Note: the PDK is modified. The flow below ran on ASAP7 with modified .lib files, in which the cells' delays, pin capacitances and power were randomly rescaled. The results are therefore not those of the original ASAP7. The other PDK files (.lef, .gds, wire RC) are unchanged.

$ cat src/rtl/control_pkg.sv
// Shared definitions for the control sequencer: control-word layout, fixed
// words, opcode classes, opcode match patterns and sequencer FSM states.
package control_pkg;

    localparam int CW_W        = 33;
    localparam int NUM_CLASSES = 7;
    localparam int MAX_STEPS   = 4;

    // Control word field positions (single bits, or LSB of a field).
    localparam int ALU_EN         = 32;
    localparam int ALU_BS         = 31;
    localparam int ALU_FS_LSB     = 26;
    localparam int RF_B_EN        = 25;
    localparam int RF_SA_LSB      = 20;
    localparam int RF_SB_LSB      = 15;
    localparam int RF_DA_LSB      = 10;
    localparam int RF_W           = 9;
    localparam int RAM_EN         = 8;
    localparam int RAM_W          = 7;
    localparam int PC_EN          = 6;
    localparam int PC_FS_LSB      = 4;
    localparam int PC_IS          = 3;
    localparam int STATUS_LD      = 2;
    localparam int NEXT_STATE_LSB = 0;

    localparam logic [CW_W-1:0] CW_NOP =
        (CW_W'(31) << ALU_FS_LSB) |
        (CW_W'(31) << RF_SA_LSB)  |
        (CW_W'(31) << RF_SB_LSB)  |
        (CW_W'(31) << RF_DA_LSB);

    localparam logic [CW_W-1:0] CW_FETCH = CW_NOP | (CW_W'(1) << RAM_EN);

    // Fields that must not take effect while a RAM access is stalled.
    localparam logic [CW_W-1:0] CW_STALL_MASK =
        (CW_W'(1) << RF_W) | (CW_W'(1) << PC_EN) | (CW_W'(1) << STATUS_LD);

    typedef enum logic [2:0] {
        CLS_R     = 3'd0,
        CLS_I     = 3'd1,
        CLS_D     = 3'd2,
        CLS_B     = 3'd3,
        CLS_BL    = 3'd4,
        CLS_CB    = 3'd5,
        CLS_BCOND = 3'd6
    } class_e;

    typedef enum logic [1:0] {
        SEQ_IDLE,
        SEQ_FETCH,
        SEQ_EXEC,
        SEQ_HALT
    } seq_state_e;

    // Opcode match patterns, named by the instruction bits they compare.
    localparam logic [7:0]  PAT_BCOND_31_24 = 8'b01010100;
    localparam logic [5:0]  PAT_B_31_26     = 6'b000101;
    localparam logic [5:0]  PAT_BL_31_26    = 6'b100101;
    localparam logic [6:0]  PAT_CB_31_25    = 7'b1011010;
    localparam logic [10:0] PAT_LDUR_31_21  = 11'b11111000010;
    localparam logic [10:0] PAT_STUR_31_21  = 11'b11111000000;
    localparam logic [5:0]  PAT_ADDI_28_23  = 6'b100010;
    localparam logic [5:0]  PAT_ANDI_28_23  = 6'b100100;
    localparam logic [4:0]  PAT_R0_28_24    = 5'b01010;
    localparam logic [4:0]  PAT_R1_28_24    = 5'b01011;
    localparam logic [4:0]  PAT_R2_28_24    = 5'b11010;

    function automatic logic [NUM_CLASSES-1:0] class_bit(input class_e c);
        return NUM_CLASSES'(1) << c;
    endfunction

endpackage

$ cat src/rtl/opcode_classifier.sv
// Combinational opcode classifier: maps instr[31:21] to a one-hot decoder
// class, first match wins; valid is low for unknown opcodes.
module opcode_classifier
    import control_pkg::*;
(
    input  logic [10:0]            opcode,
    output logic [NUM_CLASSES-1:0] cls_onehot,
    output logic                   valid
);

    // opcode[n] corresponds to instr[n+21].
    always_comb begin
        // NOTE: a default before the if-chain keeps this purely combinational; any path that skipped an assignment would infer a latch.
        cls_onehot = '0;
        if (opcode[10:3] == PAT_BCOND_31_24) begin
            cls_onehot = class_bit(CLS_BCOND);
        end else if (opcode[10:5] == PAT_B_31_26) begin
            cls_onehot = class_bit(CLS_B);
        end else if (opcode[10:5] == PAT_BL_31_26) begin
            cls_onehot = class_bit(CLS_BL);
        end else if (opcode[10:4] == PAT_CB_31_25) begin
            cls_onehot = class_bit(CLS_CB);
        end else if (opcode == PAT_LDUR_31_21 || opcode == PAT_STUR_31_21) begin
            cls_onehot = class_bit(CLS_D);
        end else if (opcode[7:2] == PAT_ADDI_28_23 || opcode[7:2] == PAT_ANDI_28_23) begin
            cls_onehot = class_bit(CLS_I);
        end else if (opcode[7:3] == PAT_R0_28_24 || opcode[7:3] == PAT_R1_28_24 ||
                     opcode[7:3] == PAT_R2_28_24) begin
            cls_onehot = class_bit(CLS_R);
        end
    end

    assign valid = |cls_onehot;

endmodule

$ cat src/rtl/control_sequencer.sv
// Multi-cycle control sequencer: fetches an instruction, then applies the
// selected decoder control word once per micro-step, stalling on RAM.
module control_sequencer #(
    parameter int NCLS = 7,
    parameter int CW_W = 33
) (
    input  logic                 clock,
    input  logic                 reset,
    input  logic                 start,
    input  logic [31:0]          data_in,
    input  logic                 mem_ready,
    input  logic [4:0]           alu_status,
    input  logic [NCLS*CW_W-1:0] cw_bus,
    output logic [31:0]          instr,
    output logic [1:0]           state,
    output logic [4:0]           status,
    output logic [CW_W-1:0]      cw,
    output logic                 halted
);

    import control_pkg::*;

    seq_state_e             fsm;
    logic [2:0]             step_cnt;
    logic [NUM_CLASSES-1:0] cls_onehot;
    logic                   cls_valid;
    logic [CW_W-1:0]        sel_word;
    logic [1:0]             next_step;
    logic                   in_exec;
    logic                   stall;
    logic                   commit;
    logic                   watchdog_trip;

    opcode_classifier u_classifier (
        .opcode     (instr[31:21]),
        .cls_onehot (cls_onehot),
        .valid      (cls_valid)
    );

    always_comb begin
        sel_word = '0;
        for (int k = 0; k < NUM_CLASSES; k++) begin
            if (cls_onehot[k]) begin
                sel_word = sel_word | cw_bus[k*CW_W +: CW_W];
            end
        end
    end

    assign next_step     = sel_word[NEXT_STATE_LSB +: 2];
    assign in_exec       = (fsm == SEQ_EXEC) && cls_valid;
    assign stall         = in_exec && sel_word[RAM_EN] && !mem_ready;
    assign commit        = in_exec && !stall;
    // A commit that would begin micro-step MAX_STEPS+1 is treated as a runaway.
    assign watchdog_trip = (next_step != 2'd0) && (step_cnt == 3'(MAX_STEPS - 1));

    always_comb begin
        cw = CW_NOP;
        unique case (fsm)
            SEQ_IDLE:  cw = CW_NOP;
            SEQ_FETCH: cw = CW_FETCH;
            SEQ_EXEC: begin
                if (!cls_valid) begin
                    cw = CW_NOP;
                end else if (stall) begin
                    cw = sel_word & ~CW_STALL_MASK;
                end else begin
                    cw = sel_word;
                end
            end
            SEQ_HALT:  cw = CW_NOP;
            default:   cw = CW_NOP;
        endcase
    end

    // NOTE: every register here has a defined reset value so an aborted instruction leaves nothing half-committed.
    always_ff @(posedge clock or negedge reset) begin
        if (!reset) begin
            fsm      <= SEQ_IDLE;
            instr    <= '0;
            state    <= '0;
            status   <= '0;
            step_cnt <= '0;
            halted   <= 1'b0;
        end else begin
            // NOTE: non-blocking assignments so every register samples the pre-edge values, independent of statement order.
            unique case (fsm)
                SEQ_IDLE: begin
                    if (start) begin
                        fsm <= SEQ_FETCH;
                    end
                end
                SEQ_FETCH: begin
                    if (mem_ready) begin
                        instr    <= data_in;
                        state    <= 2'd0;
                        step_cnt <= '0;
                        fsm      <= SEQ_EXEC;
                    end
                end
                SEQ_EXEC: begin
                    if (!cls_valid) begin
                        fsm    <= SEQ_HALT;
                        halted <= 1'b1;
                    end else if (commit) begin
                        if (watchdog_trip) begin
                            fsm    <= SEQ_HALT;
                            halted <= 1'b1;
                        end else begin
                            if (sel_word[STATUS_LD]) begin
                                status <= alu_status;
                            end
                            state <= next_step;
                            if (next_step == 2'd0) begin
                                fsm <= SEQ_FETCH;
                            end else begin
                                step_cnt <= step_cnt + 3'd1;
                            end
                        end
                    end
                end
                SEQ_HALT: begin
                    fsm <= SEQ_HALT;
                end
                default: begin
                    fsm <= SEQ_HALT;
                end
            endcase
        end
    end

endmodule

$ cat config.mk
export PLATFORM = asap7
export DESIGN_NAME = control_sequencer
export DESIGN_NICKNAME = d
export VERILOG_FILES = /design/src/rtl/control_pkg.sv /design/src/rtl/opcode_classifier.sv /design/src/rtl/control_sequencer.sv
export SDC_FILE = /design/constraint.sdc
export NUM_CORES = 1
export LEC_CHECK = 0
export ABC_AREA = 1
export BUFFER_PORTS_ARGS = -buffer_cell BUFx2_ASAP7_75t_R
export CORE_ASPECT_RATIO = 0.5
export CORE_MARGIN = 2
export CORE_UTILIZATION = 42
export CORNER = TC
export DETAILED_ROUTE_END_ITERATION = 6
export GPL_TIMING_DRIVEN = 0
export PLACE_DENSITY_LB_ADDON = 0.12
export SLEW_MARGIN = 25
export SYNTH_ARGS = -nofsm -noshare
export SYNTH_HDL_FRONTEND = slang
export SYNTH_SLANG_ARGS = --single-unit
export TC_NLDM_LIB_FILES = /design/modified/asap7sc7p5t_AO_RVT_TT_nldm_211120.lib /design/modified/asap7sc7p5t_INVBUF_RVT_TT_nldm_220122.lib /design/modified/asap7sc7p5t_OA_RVT_TT_nldm_211120.lib /design/modified/asap7sc7p5t_SIMPLE_RVT_TT_nldm_211120.lib /design/modified/asap7sc7p5t_SEQ_RVT_TT_nldm_220123.lib
$ cat constraint.sdc
# times in ps, capacitances in fF
create_clock -name clock -period 350 [get_ports clock]
set_input_delay 87.5 -clock clock [delete_from_list [all_inputs] [get_ports clock]]
set_output_delay 87.5 -clock clock [all_outputs]
set_load 5 [all_outputs]
$ cat asap7_excerpts/config.mk
# From asap7/config.mk (excerpt)
# A value set with ?= is a default, which the design's own settings replace.
export DONT_USE_CELLS          = *x1p*_ASAP7* *xp*_ASAP7*
export DONT_USE_CELLS          += SDF* ICG*
export MIN_ROUTING_LAYER       ?= M2
export MIN_CLK_ROUTING_LAYER   ?= M4
export MAX_ROUTING_LAYER       ?= M7
$ cat asap7_excerpts/tech.lef
# From asap7/lef/asap7_tech_1x_201209.lef (excerpt)
LAYER M2
  TYPE ROUTING ;
  DIRECTION HORIZONTAL ;
  WIDTH 0.018 ;
  PITCH 0.045 0.036 ;
END M2
LAYER M3
  TYPE ROUTING ;
  DIRECTION VERTICAL ;
  PITCH 0.036 ;
  WIDTH 0.018 ;
END M3
LAYER M4
  TYPE ROUTING ;
  DIRECTION HORIZONTAL ;
  PITCH 0.048 ;
  WIDTH 0.024 ;
END M4
LAYER M5
  TYPE ROUTING ;
  DIRECTION VERTICAL ;
  PITCH 0.048 ;
  WIDTH 0.024 ;
END M5
LAYER M6
  TYPE ROUTING ;
  DIRECTION HORIZONTAL ;
  PITCH 0.064 ;
  WIDTH 0.032 ;
END M6
LAYER M7
  TYPE ROUTING ;
  DIRECTION VERTICAL ;
  PITCH 0.064 ;
  WIDTH 0.032 ;
  TYPE ROUTING ;
  DIRECTION VERTICAL ;
END M7
# From asap7/lef/asap7sc7p5t_28_R_1x_220121a.lef (excerpt)
SITE asap7sc7p5t
  CLASS CORE ;
  SIZE 0.054 BY 0.270 ;
END asap7sc7p5t
$ cat asap7_excerpts/setRC.tcl
# From asap7/setRC.tcl (excerpt)
# Resistance in kohm and capacitance in fF, per um of wire. Final timing uses extracted values instead.
set_layer_rc -layer M2 -resistance 4.62311E-02 -capacitance 1.84542E-01
set_layer_rc -layer M3 -resistance 3.63251E-02 -capacitance 1.53955E-01
set_layer_rc -layer M4 -resistance 2.03083E-02 -capacitance 1.89434E-01
set_layer_rc -layer M5 -resistance 1.93005E-02 -capacitance 1.71593E-01
set_layer_rc -layer M6 -resistance 1.18619E-02 -capacitance 1.76146E-01
set_layer_rc -layer M7 -resistance 1.25311E-02 -capacitance 1.47030E-01
set_wire_rc -signal -resistance 3.23151E-02 -capacitance 1.73323E-01
set_wire_rc -clock -resistance 5.13971E-02 -capacitance 1.44549E-01
$ cat asap7_excerpts/modified/cells.lib
/* modified .lib (not the original values) */
/* An excerpt, not the whole library; the values are the modified ones that the flow read. It holds,
   for a selection of cell families, the type with the most total area after synthesis. It also
   covers part of the worst setup path after layout. Delay tables are given for some arcs of that
   path, cut to the rows and columns near its slews and loads. Further tables are examples, with
   their first few index points only. Units and nominal conditions, the same in each file, are given
   once. Other cells, attributes and tables are omitted. */
/* /design/modified/asap7sc7p5t_AO_RVT_TT_nldm_211120.lib (modified) */
library (asap7sc7p5t_AO_RVT_TT_nldm_211120) {
  delay_model : table_lookup;
  capacitive_load_unit (1,ff);
  leakage_power_unit : "1pW";
  time_unit : "1ps";
  voltage_unit : "1V";
  nom_voltage : 0.7;
  lu_table_template (delay_template_7x7_x1) {
    variable_1 : input_net_transition;
    variable_2 : total_output_net_capacitance;
  }
  cell (AOI221x1_ASAP7_75t_R) {
    area : 0.20412;
    leakage_power () {
      value : 186.548;
    }
    pin (Y) {
      direction : output;
      function : "(!A1 * !B1 * !C) + (!A1 * !B2 * !C) + (!A2 * !B1 * !C) + (!A2 * !B2 * !C)";
      timing () {
        related_pin : "A1";
        timing_sense : negative_unate;
        timing_type : combinational;
        cell_rise (delay_template_7x7_x1) {
          index_1 ("5, 10, 20");
          index_2 ("0.72, 1.44");
          values ( \
            "18.1055, 23.5354", \
            "19.7711, 25.2461", \
            "22.5891, 28.0924" \
          );
        }
      }
    }
    pin (A1) {
      direction : input;
      capacitance : 0.794049;
    }
    pin (A2) {
      direction : input;
      capacitance : 0.751916;
    }
    pin (B1) {
      direction : input;
      capacitance : 0.793764;
    }
    pin (B2) {
      direction : input;
      capacitance : 0.756995;
    }
    pin (C) {
      direction : input;
      capacitance : 0.782329;
    }
  }
}
/* /design/modified/asap7sc7p5t_INVBUF_RVT_TT_nldm_220122.lib (modified) */
library (asap7sc7p5t_INVBUF_RVT_TT_nldm_211120) {
  lu_table_template (delay_template_7x7_x1) {
    variable_1 : input_net_transition;
    variable_2 : total_output_net_capacitance;
  }
  cell (BUFx2_ASAP7_75t_R) {
    area : 0.0729;
    leakage_power () {
      value : 286.495;
    }
    pin (Y) {
      direction : output;
      function : "A";
    }
    pin (A) {
      direction : input;
      capacitance : 0.400709;
    }
  }
  cell (BUFx3_ASAP7_75t_R) {
    area : 0.08748;
    pin (Y) {
      direction : output;
      function : "A";
      timing () {
        related_pin : "A";
        timing_sense : positive_unate;
        timing_type : combinational;
        cell_fall (delay_template_7x7_x1) {
          index_1 ("10, 20, 40");
          index_2 ("1.44, 2.88, 5.76");
          values ( \
            "20.3495, 22.8287, 26.9992", \
            "24.445, 26.9024, 31.0498", \
            "31.3337, 33.9189, 38.2039" \
          );
        }
      }
    }
    pin (A) {
      direction : input;
      capacitance : 0.472193;
    }
  }
  cell (INVx1_ASAP7_75t_R) {
    area : 0.04374;
    leakage_power () {
      value : 89.5279;
    }
    pin (Y) {
      direction : output;
      function : "!A";
    }
    pin (A) {
      direction : input;
      capacitance : 0.638526;
    }
  }
  cell (INVx4_ASAP7_75t_R) {
    area : 0.08748;
    pin (Y) {
      direction : output;
      function : "!A";
      timing () {
        related_pin : "A";
        timing_sense : negative_unate;
        timing_type : combinational;
        cell_rise (delay_template_7x7_x1) {
          index_1 ("10, 20");
          index_2 ("2.88, 5.76");
          values ( \
            "7.53433, 10.1723", \
            "10.0274, 13.4546" \
          );
        }
      }
    }
    pin (A) {
      direction : input;
      capacitance : 2.40654;
    }
  }
}
/* /design/modified/asap7sc7p5t_OA_RVT_TT_nldm_211120.lib (modified) */
library (asap7sc7p5t_OA_RVT_TT_nldm_211120) {
  lu_table_template (delay_template_7x7_x1) {
    variable_1 : input_net_transition;
    variable_2 : total_output_net_capacitance;
  }
  cell (OA21x2_ASAP7_75t_R) {
    area : 0.10206;
    leakage_power () {
      value : 368.092;
    }
    pin (Y) {
      direction : output;
      function : "(A1 * B) + (A2 * B)";
      timing () {
        related_pin : "A1";
        timing_sense : positive_unate;
        timing_type : combinational;
        cell_rise (delay_template_7x7_x1) {
          index_1 ("5, 10");
          index_2 ("1.44, 2.88");
          values ( \
            "24.6108, 28.9139", \
            "26.3854, 30.6855" \
          );
        }
      }
    }
    pin (A1) {
      direction : input;
      capacitance : 0.410466;
    }
    pin (A2) {
      direction : input;
      capacitance : 0.432819;
    }
    pin (B) {
      direction : input;
      capacitance : 0.423764;
    }
  }
}
/* /design/modified/asap7sc7p5t_SIMPLE_RVT_TT_nldm_211120.lib (modified) */
library (asap7sc7p5t_SIMPLE_RVT_TT_nldm_211120) {
  lu_table_template (delay_template_7x7_x1) {
    variable_1 : input_net_transition;
    variable_2 : total_output_net_capacitance;
  }
  power_lut_template (power_template_7x7_x1) {
    variable_1 : input_transition_time;
    variable_2 : total_output_net_capacitance;
  }
  cell (AND2x2_ASAP7_75t_R) {
    area : 0.08748;
    leakage_power () {
      value : 179.743;
    }
    pin (Y) {
      direction : output;
      function : "(A * B)";
      timing () {
        related_pin : "B";
        timing_sense : positive_unate;
        timing_type : combinational;
        cell_fall (delay_template_7x7_x1) {
          index_1 ("10, 20, 40");
          index_2 ("1.44, 2.88");
          values ( \
            "21.3188, 24.5238", \
            "25.1037, 28.2878", \
            "31.7576, 35.0522" \
          );
        }
      }
      internal_power () {
        related_pin : "B";
        rise_power (power_template_7x7_x1) {
          index_1 ("5, 10");
          index_2 ("1.44, 2.88");
          values ( \
            "0.215369, 0.22512", \
            "0.211209, 0.220853" \
          );
        }
      }
    }
    pin (A) {
      direction : input;
      capacitance : 0.391494;
    }
    pin (B) {
      direction : input;
      capacitance : 0.426321;
    }
  }
  cell (NAND2x2_ASAP7_75t_R) {
    area : 0.1458;
    leakage_power () {
      value : 211.666;
    }
    pin (Y) {
      direction : output;
      function : "(!A) + (!B)";
      timing () {
        related_pin : "B";
        timing_sense : negative_unate;
        timing_type : combinational;
        cell_rise (delay_template_7x7_x1) {
          index_1 ("5, 10, 20, 40");
          index_2 ("2.88, 5.76");
          values ( \
            "13.8486, 20.9219", \
            "15.8814, 22.8747", \
            "20.134, 27.1337", \
            "26.9492, 35.7977" \
          );
        }
      }
    }
    pin (A) {
      direction : input;
      capacitance : 1.88361;
    }
    pin (B) {
      direction : input;
      capacitance : 1.99873;
    }
  }
  cell (NOR2x1_ASAP7_75t_R) {
    area : 0.08748;
    leakage_power () {
      value : 96.8341;
    }
    pin (Y) {
      direction : output;
      function : "(!A * !B)";
      internal_power () {
        related_pin : "B";
        rise_power (power_template_7x7_x1) {
          index_1 ("5, 10");
          index_2 ("0.72, 1.44, 2.88");
          values ( \
            "0.294224, 0.299991, 0.304134", \
            "0.284896, 0.293769, 0.29623" \
          );
        }
      }
    }
    pin (A) {
      direction : input;
      capacitance : 0.730993;
    }
    pin (B) {
      direction : input;
      capacitance : 0.742541;
    }
  }
  cell (NOR2x2_ASAP7_75t_R) {
    area : 0.1458;
    pin (Y) {
      direction : output;
      function : "(!A * !B)";
      timing () {
        related_pin : "B";
        timing_sense : negative_unate;
        timing_type : combinational;
        cell_fall (delay_template_7x7_x1) {
          index_1 ("5, 10, 20");
          index_2 ("2.88, 5.76, 11.52");
          values ( \
            "7.01169, 10.3787, 16.9762", \
            "8.14072, 11.5503, 18.1869", \
            "10.4615, 14.0116, 20.6067" \
          );
        }
      }
    }
    pin (A) {
      direction : input;
      capacitance : 1.40948;
    }
    pin (B) {
      direction : input;
      capacitance : 1.49711;
    }
  }
  cell (OR3x1_ASAP7_75t_R) {
    area : 0.08748;
    leakage_power () {
      value : 162.01;
    }
    pin (Y) {
      direction : output;
      function : "(A) + (B) + (C)";
    }
    pin (A) {
      direction : input;
      capacitance : 0.621084;
    }
    pin (B) {
      direction : input;
      capacitance : 0.580715;
    }
    pin (C) {
      direction : input;
      capacitance : 0.581015;
    }
  }
  cell (OR3x2_ASAP7_75t_R) {
    area : 0.10206;
    pin (Y) {
      direction : output;
      function : "(A) + (B) + (C)";
      timing () {
        related_pin : "C";
        timing_sense : positive_unate;
        timing_type : combinational;
        cell_fall (delay_template_7x7_x1) {
          index_1 ("5, 10, 20");
          index_2 ("1.44, 2.88, 5.76");
          values ( \
            "38.1938, 42.7146, 49.9209", \
            "39.4322, 43.9515, 51.1409", \
            "41.629, 46.1601, 53.3859" \
          );
        }
      }
    }
    pin (A) {
      direction : input;
      capacitance : 0.621033;
    }
    pin (B) {
      direction : input;
      capacitance : 0.578668;
    }
    pin (C) {
      direction : input;
      capacitance : 0.609494;
    }
  }
  cell (TIEHIx1_ASAP7_75t_R) {
    area : 0.04374;
    leakage_power () {
      value : 1.11358;
    }
    pin (H) {
      direction : output;
      function : "1";
    }
  }
  cell (XNOR2x2_ASAP7_75t_R) {
    area : 0.16038;
    leakage_power () {
      value : 279.114;
    }
    pin (Y) {
      direction : output;
      function : "(A * B) + (!A * !B)";
      timing () {
        related_pin : "A";
        timing_sense : positive_unate;
        timing_type : combinational;
        when : "B";
        cell_rise (delay_template_7x7_x1) {
          index_1 ("5, 10");
          index_2 ("1.44, 2.88");
          values ( \
            "21.6738, 25.3315", \
            "22.8165, 26.4738" \
          );
        }
      }
    }
    pin (A) {
      direction : input;
      capacitance : 0.914296;
    }
    pin (B) {
      direction : input;
      capacitance : 0.883927;
    }
  }
}
/* /design/modified/asap7sc7p5t_SEQ_RVT_TT_nldm_220123.lib (modified) */
library (asap7sc7p5t_SEQ_RVT_TT_nldm_220123) {
  lu_table_template (delay_template_7x7) {
    variable_1 : input_net_transition;
    variable_2 : total_output_net_capacitance;
  }
  power_lut_template (passive_power_template_7x1) {
    variable_1 : input_transition_time;
  }
  cell (DFFASRHQNx1_ASAP7_75t_R) {
    area : 0.37908;
    leakage_power () {
      value : 608.851;
    }
    pin (QN) {
      direction : output;
      function : "IQN";
      timing () {
        related_pin : "CLK";
        timing_sense : non_unate;
        timing_type : rising_edge;
        cell_fall (delay_template_7x7) {
          index_1 ("10, 20, 40, 80");
          index_2 ("0.72, 1.44");
          values ( \
            "62.132, 68.8366", \
            "65.993, 72.6994", \
            "72.4997, 79.2142", \
            "81.9284, 88.6651" \
          );
        }
      }
    }
    pin (CLK) {
      direction : input;
      capacitance : 0.407351;
      internal_power () {
        when : "(!D * !RESETN * !SETN * !QN)";
        rise_power (passive_power_template_7x1) {
          index_1 ("5, 10, 20");
          values ( \
            "0.405861, 0.401444, 0.394027" \
          );
        }
      }
    }
    pin (D) {
      direction : input;
      capacitance : 0.494278;
    }
    pin (RESETN) {
      direction : input;
      capacitance : 0.651015;
    }
    pin (SETN) {
      direction : input;
      capacitance : 0.949916;
    }
    ff (IQN,IQNN) {
      clear : "!SETN";
      clocked_on : "CLK";
      next_state : "!D";
      preset : "!RESETN";
    }
  }
}
The following results are with the modified .lib, not the original.
== The excerpt's cells in the synthesized netlist ==
{| class="wikitable"
|+ Cells by type
! library cell !! count !! area (µm²)
|-
| DFFASRHQNx1 || 45 || 17.059
|-
| NOR2x1 || 111 || 9.710
|-
| AND2x2 || 96 || 8.398
|-
| AOI221x1 || 29 || 5.919
|-
| INVx1 || 125 || 5.468
|-
| OR3x1 || 29 || 2.537
|-
| BUFx2 || 22 || 1.604
|-
| NOR2x2 || 10 || 1.458
|-
| OA21x2 || 9 || 0.919
|-
| NAND2x2 || 5 || 0.729
|-
| BUFx3 || 7 || 0.612
|-
| XNOR2x2 || 1 || 0.160
|-
| INVx4 || 1 || 0.087
|-
| TIEHIx1 || 1 || 0.044
|-
| other types (15) || 170 || 19.537
|-
| all cells || 661 || 74.241
|}

== Cell delays on the worst setup path of the routed design ==
With extracted wires. A load is pins plus wire; the timer also models wire resistance, so a delay can differ from the table's value at that load.

* Kind: register -> output
* Launch clock arrival: 60.0 ps

{| class="wikitable"
|+ Arc by arc
! library cell !! pins !! transitions !! wire delay to the input (ps) !! input slew (ps) !! fanout !! load (fF) !! arc delay (ps)
|-
| DFFASRHQNx1 || CLK -> QN || rise -> fall || 0.0 || 25.1 || 2 || 1.01 || 70.4
|-
| BUFx3 || A -> Y || fall -> fall || 0.1 || 27.0 || 1 || 2.72 || 28.9
|-
| INVx4 || A -> Y || fall -> rise || 0.4 || 12.8 || 2 || 2.28 || 7.6
|-
| NOR2x2 || B -> Y || rise -> fall || 0.2 || 7.9 || 3 || 6.04 || 11.1
|-
| NAND2x2 || B -> Y || fall -> rise || 0.5 || 18.8 || 4 || 5.07 || 24.6
|-
| BUFx12f || A -> Y || rise -> rise || 0.8 || 36.4 || 3 || 5.43 || 26.6
|-
| NOR2x2 || B -> Y || rise -> fall || 0.2 || 11.0 || 4 || 6.19 || 11.9
|-
| BUFx6f || A -> Y || fall -> fall || 0.7 || 22.8 || 10 || 8.68 || 28.6
|-
| AND2x2 || B -> Y || fall -> fall || 1.4 || 18.0 || 1 || 0.70 || 22.7
|-
| OR4x1 || A -> Y || fall -> fall || 0.0 || 7.7 || 1 || 0.68 || 34.8
|-
| OR3x2 || C -> Y || fall -> fall || 0.0 || 14.7 || 1 || 1.16 || 39.5
|-
| BUFx6f || A -> Y || fall -> fall || 0.1 || 14.3 || 1 || 5.86 || 23.4
|}

* Data arrival time: 395.6 ps
* Data required time: 262.5 ps
* Slack: -133.1 ps

The following results are with the modified .lib, not the original.
==> run metrics <==
run status finished, violations left; failing checks negative setup slack; most common library cell in the layout ignoring fill and taps BUFx2_ASAP7_75t_R; final design area excluding fillers 115 um^2; final-layout setup total negative slack -4491 ps; Filler Cells Inserted 987; antenna diode count 0; hpwl dp 2500 um; Total Power Consumption 1.61 mW; critical path required time 263 ps; buffer cell driving the clock tree root BUFx4_ASAP7_75t_R; Pleak 224 nW; global placer's final weighted congestion 0.589; RSZ-0062 raised after global routing true; vias in the first global route 7357; nets@finish 1371; switching power 573 uW; fraction of final layout cells with drive strength greater than 1 54.9%; final design utilization 66.9%; hold violation total from the final report 0; timing-limited maximum frequency 2070 MHz; starting density of the core 43.2%; Slew Viols, Final 0; DR vias/cell 6.54; commonest cells after routing, fill and taps aside 326 x BUFx2_ASAP7_75t_R, 121 x INVx1_ASAP7_75t_R, 102 x NOR2x1_ASAP7_75t_R; die area 306 um^2; Relative slew margins 37.0%; Min Clock Period, post-route 483 ps; Seq pwr share 26.0%; maximum clock skew at final layout 3.18 ps; internal power 1.04 mW; total routed wirelength 2980 um; count of warnings emitted by yosys 1; clock sink count 45; first-pass iteration count of the detailed router 4; clock share of power 7.5%; count of standard-cell rows 34; via count of the routed design 7641; max-capacitance violation count 0; vertical extent of the die 13.4 um; count of unique library cells instantiated by Yosys 29; arrival time at the worst endpoint 396 ps; type of the worst setup path flip-flop to output port; first-pass GRT wire length 4320 um; area growth from synthesis to final layout 55.0%; source-to-sink clock delay at the later pin of the worst-skew pair 61 ps; core region area 172 um^2; DR WL/cell 2.55 um; post-layout instance count excluding filler cells 1168; post-synthesis sequential area ratio 23.0%; clock tree from TritonCTS built; number of hold buffers added after CTS 0; placed insts 1117; highest fanout seen on the critical path 10; instance count of the mapped netlist 661; slew at the pin closest to its max-slew limit 202 ps; Longest Clk Path Bufs 2; post-route setup slack -133 ps; post-synthesis instance area 74.2 um^2; Pwr Density 14000 nW/um^2; number of synthesized register bits 45; DRC Markers 0; Hold WC Path Type input pin to flip-flop; Post-Place Cell Area 105 um^2; # H-tree levels 2; horizontal die dimension 22.8 um; quantity of I/O buffers inserted on ports 344; final worst-path cycle share 138%; number of top-level design ports 345; setup violators final 46; combinational share of power 66.5%; global-route total usage across every layer 11.3%; violation count after the first detailed-routing iteration 93; leftover overflow at the end of global routing 0; clock transition at the register clock pins on the worst setup and hold paths after CTS 27 ps; peak ir drop on the vdd network 0.00443 V; clock buffers created by TritonCTS 5; Avg Synthesized Cell Area 0.112 um^2; Antenna Nets Post-Route 0; Critical Path End Type output port; maximum number of pins on one net before global-route repair 46; share of total power consumed by net switching 35.6%; critical path launch point type flip-flop
-- final cells by class --
type | instances | area, um^2 | area share [%]
Buffer | 38 | 4.83 | 4.19
Clock buffer | 7 | 0.948 | 0.824
Clock inverter | 1 | 0.0729 | 0.0634
Inverter | 135 | 6.15 | 5.35
Multi-Input combinational cell | 437 | 48.6 | 42.3
Sequential cell | 45 | 17.1 | 14.8
Tap cell | 68 | 1.98 | 1.72
Tie cell | 45 | 1.97 | 1.71
Timing Repair Buffer | 392 | 33.4 | 29.1
-- state kept, by name, summed over array words and instances, names as in the netlist --
name and flops:
fsm 2, state 2, halted 1, status 5
step_cnt 3, instr 32
-- per-stage QoR --
stage | setup WS, ps | hold slack, ps
after global routing | -147 | 32.1
final | -133 | 35.7
after CTS | -135 | 35.2
after detailed placement | -82.5 | 67.1
after floorplan | -49.4 | 63.2
after global placement | -79.8 | 66.6
-- power groups by stage --
stage | clock [mW] | sequential [mW] | combinational [mW]
floorplan | 0 | 0.428 | 0.686
global placement | 0 | 0.434 | 0.912
detailed placement | 0 | 0.434 | 0.919
CTS | 0.121 | 0.418 | 1.03
global route | 0.126 | 0.423 | 1.12
finish | 0.121 | 0.419 | 1.07
-- path summary, 6_finish.rpt --
check	start	to	slack, ps	cells after the start
worst max-delay path	instr[27]	cw[27]	-133	11
worst min-delay path	alu_status[4]	status[4]	36	3
worst max register to register	instr[28]	step_cnt[1]	-47	18
worst min register to register	status[4]	status[4]	66	3
max in group asynchronous	reset	state[0]	252	1
min in group asynchronous	reset	instr[1]	53	1
-- critical path, cell delays in order (launching register included) --
cell                     delay [ps]
DFFASRHQNx1_ASAP7_75t_R          70
BUFx3_ASAP7_75t_R                29
INVx4_ASAP7_75t_R                 8
NOR2x2_ASAP7_75t_R               11
NAND2x2_ASAP7_75t_R              25
BUFx12f_ASAP7_75t_R              27
NOR2x2_ASAP7_75t_R               12
BUFx6f_ASAP7_75t_R               29
AND2x2_ASAP7_75t_R               23
OR4x1_ASAP7_75t_R                35
OR3x2_ASAP7_75t_R                40
BUFx6f_ASAP7_75t_R               23
-- what timing repair did --
item | 4_1_cts | 5_1_grt
resized for setup | 117 | 36
cloned | 2 | 1
pin swaps | 22 | 27
setup buffers | 29 | 17
endpoints found under the setup margin | 33 | 46
-- synthesized netlist by cell type --
library cell	n	area share, %
NAND3x1_ASAP7_75t_R	1	0.22
INVx4_ASAP7_75t_R	1	0.12
OR4x1_ASAP7_75t_R	19	2.6
AO21x1_ASAP7_75t_R	32	3.8
BUFx6f_ASAP7_75t_R	11	2.2
NOR2x1_ASAP7_75t_R	111	13
TIEHIx1_ASAP7_75t_R	1	0.059
OR3x1_ASAP7_75t_R	29	3.4
AOI22x1_ASAP7_75t_R	14	2.7
DFFASRHQNx1_ASAP7_75t_R	45	23
BUFx2_ASAP7_75t_R	22	2.2
BUFx4f_ASAP7_75t_R	2	0.31
AND2x4_ASAP7_75t_R	1	0.20
AND2x2_ASAP7_75t_R	96	11
AOI221x1_ASAP7_75t_R	29	8.0
XNOR2x2_ASAP7_75t_R	1	0.22
OA21x2_ASAP7_75t_R	9	1.2
NOR2x2_ASAP7_75t_R	10	2.0
NAND2x1_ASAP7_75t_R	8	0.94
INVx3_ASAP7_75t_R	1	0.098
BUFx3_ASAP7_75t_R	7	0.82
INVx2_ASAP7_75t_R	8	0.63
NOR3x1_ASAP7_75t_R	37	8.0
BUFx12f_ASAP7_75t_R	1	0.35
OAI21x1_ASAP7_75t_R	3	0.47
INVx1_ASAP7_75t_R	125	7.4
AOI21x1_ASAP7_75t_R	1	0.16
AND3x1_ASAP7_75t_R	31	3.7
NAND2x2_ASAP7_75t_R	5	0.98
-- cells by family after synthesis --
family,after synthesis,synth area share [%]
AO/OA/AOI/OAI,88,16.4
XOR/XNOR,1,0.216
buffers and inverters,178,14.0
flip-flops,45,23.0
other,1,0.0589
AND/OR/NAND/NOR,348,46.4
-- metal layers --
layer  global-route usage [%]  vias to the layer above  routed length, um
M7                          0                        -                  0
M5                       7.64                        2                380
M6                          0                        0                  0
M2                       21.1                     3822                978
M1                          -                     2930                  -
M3                       19.9                      640               1170
M4                       7.73                      247                450
Note: power is estimated with default switching activity, not from simulation.
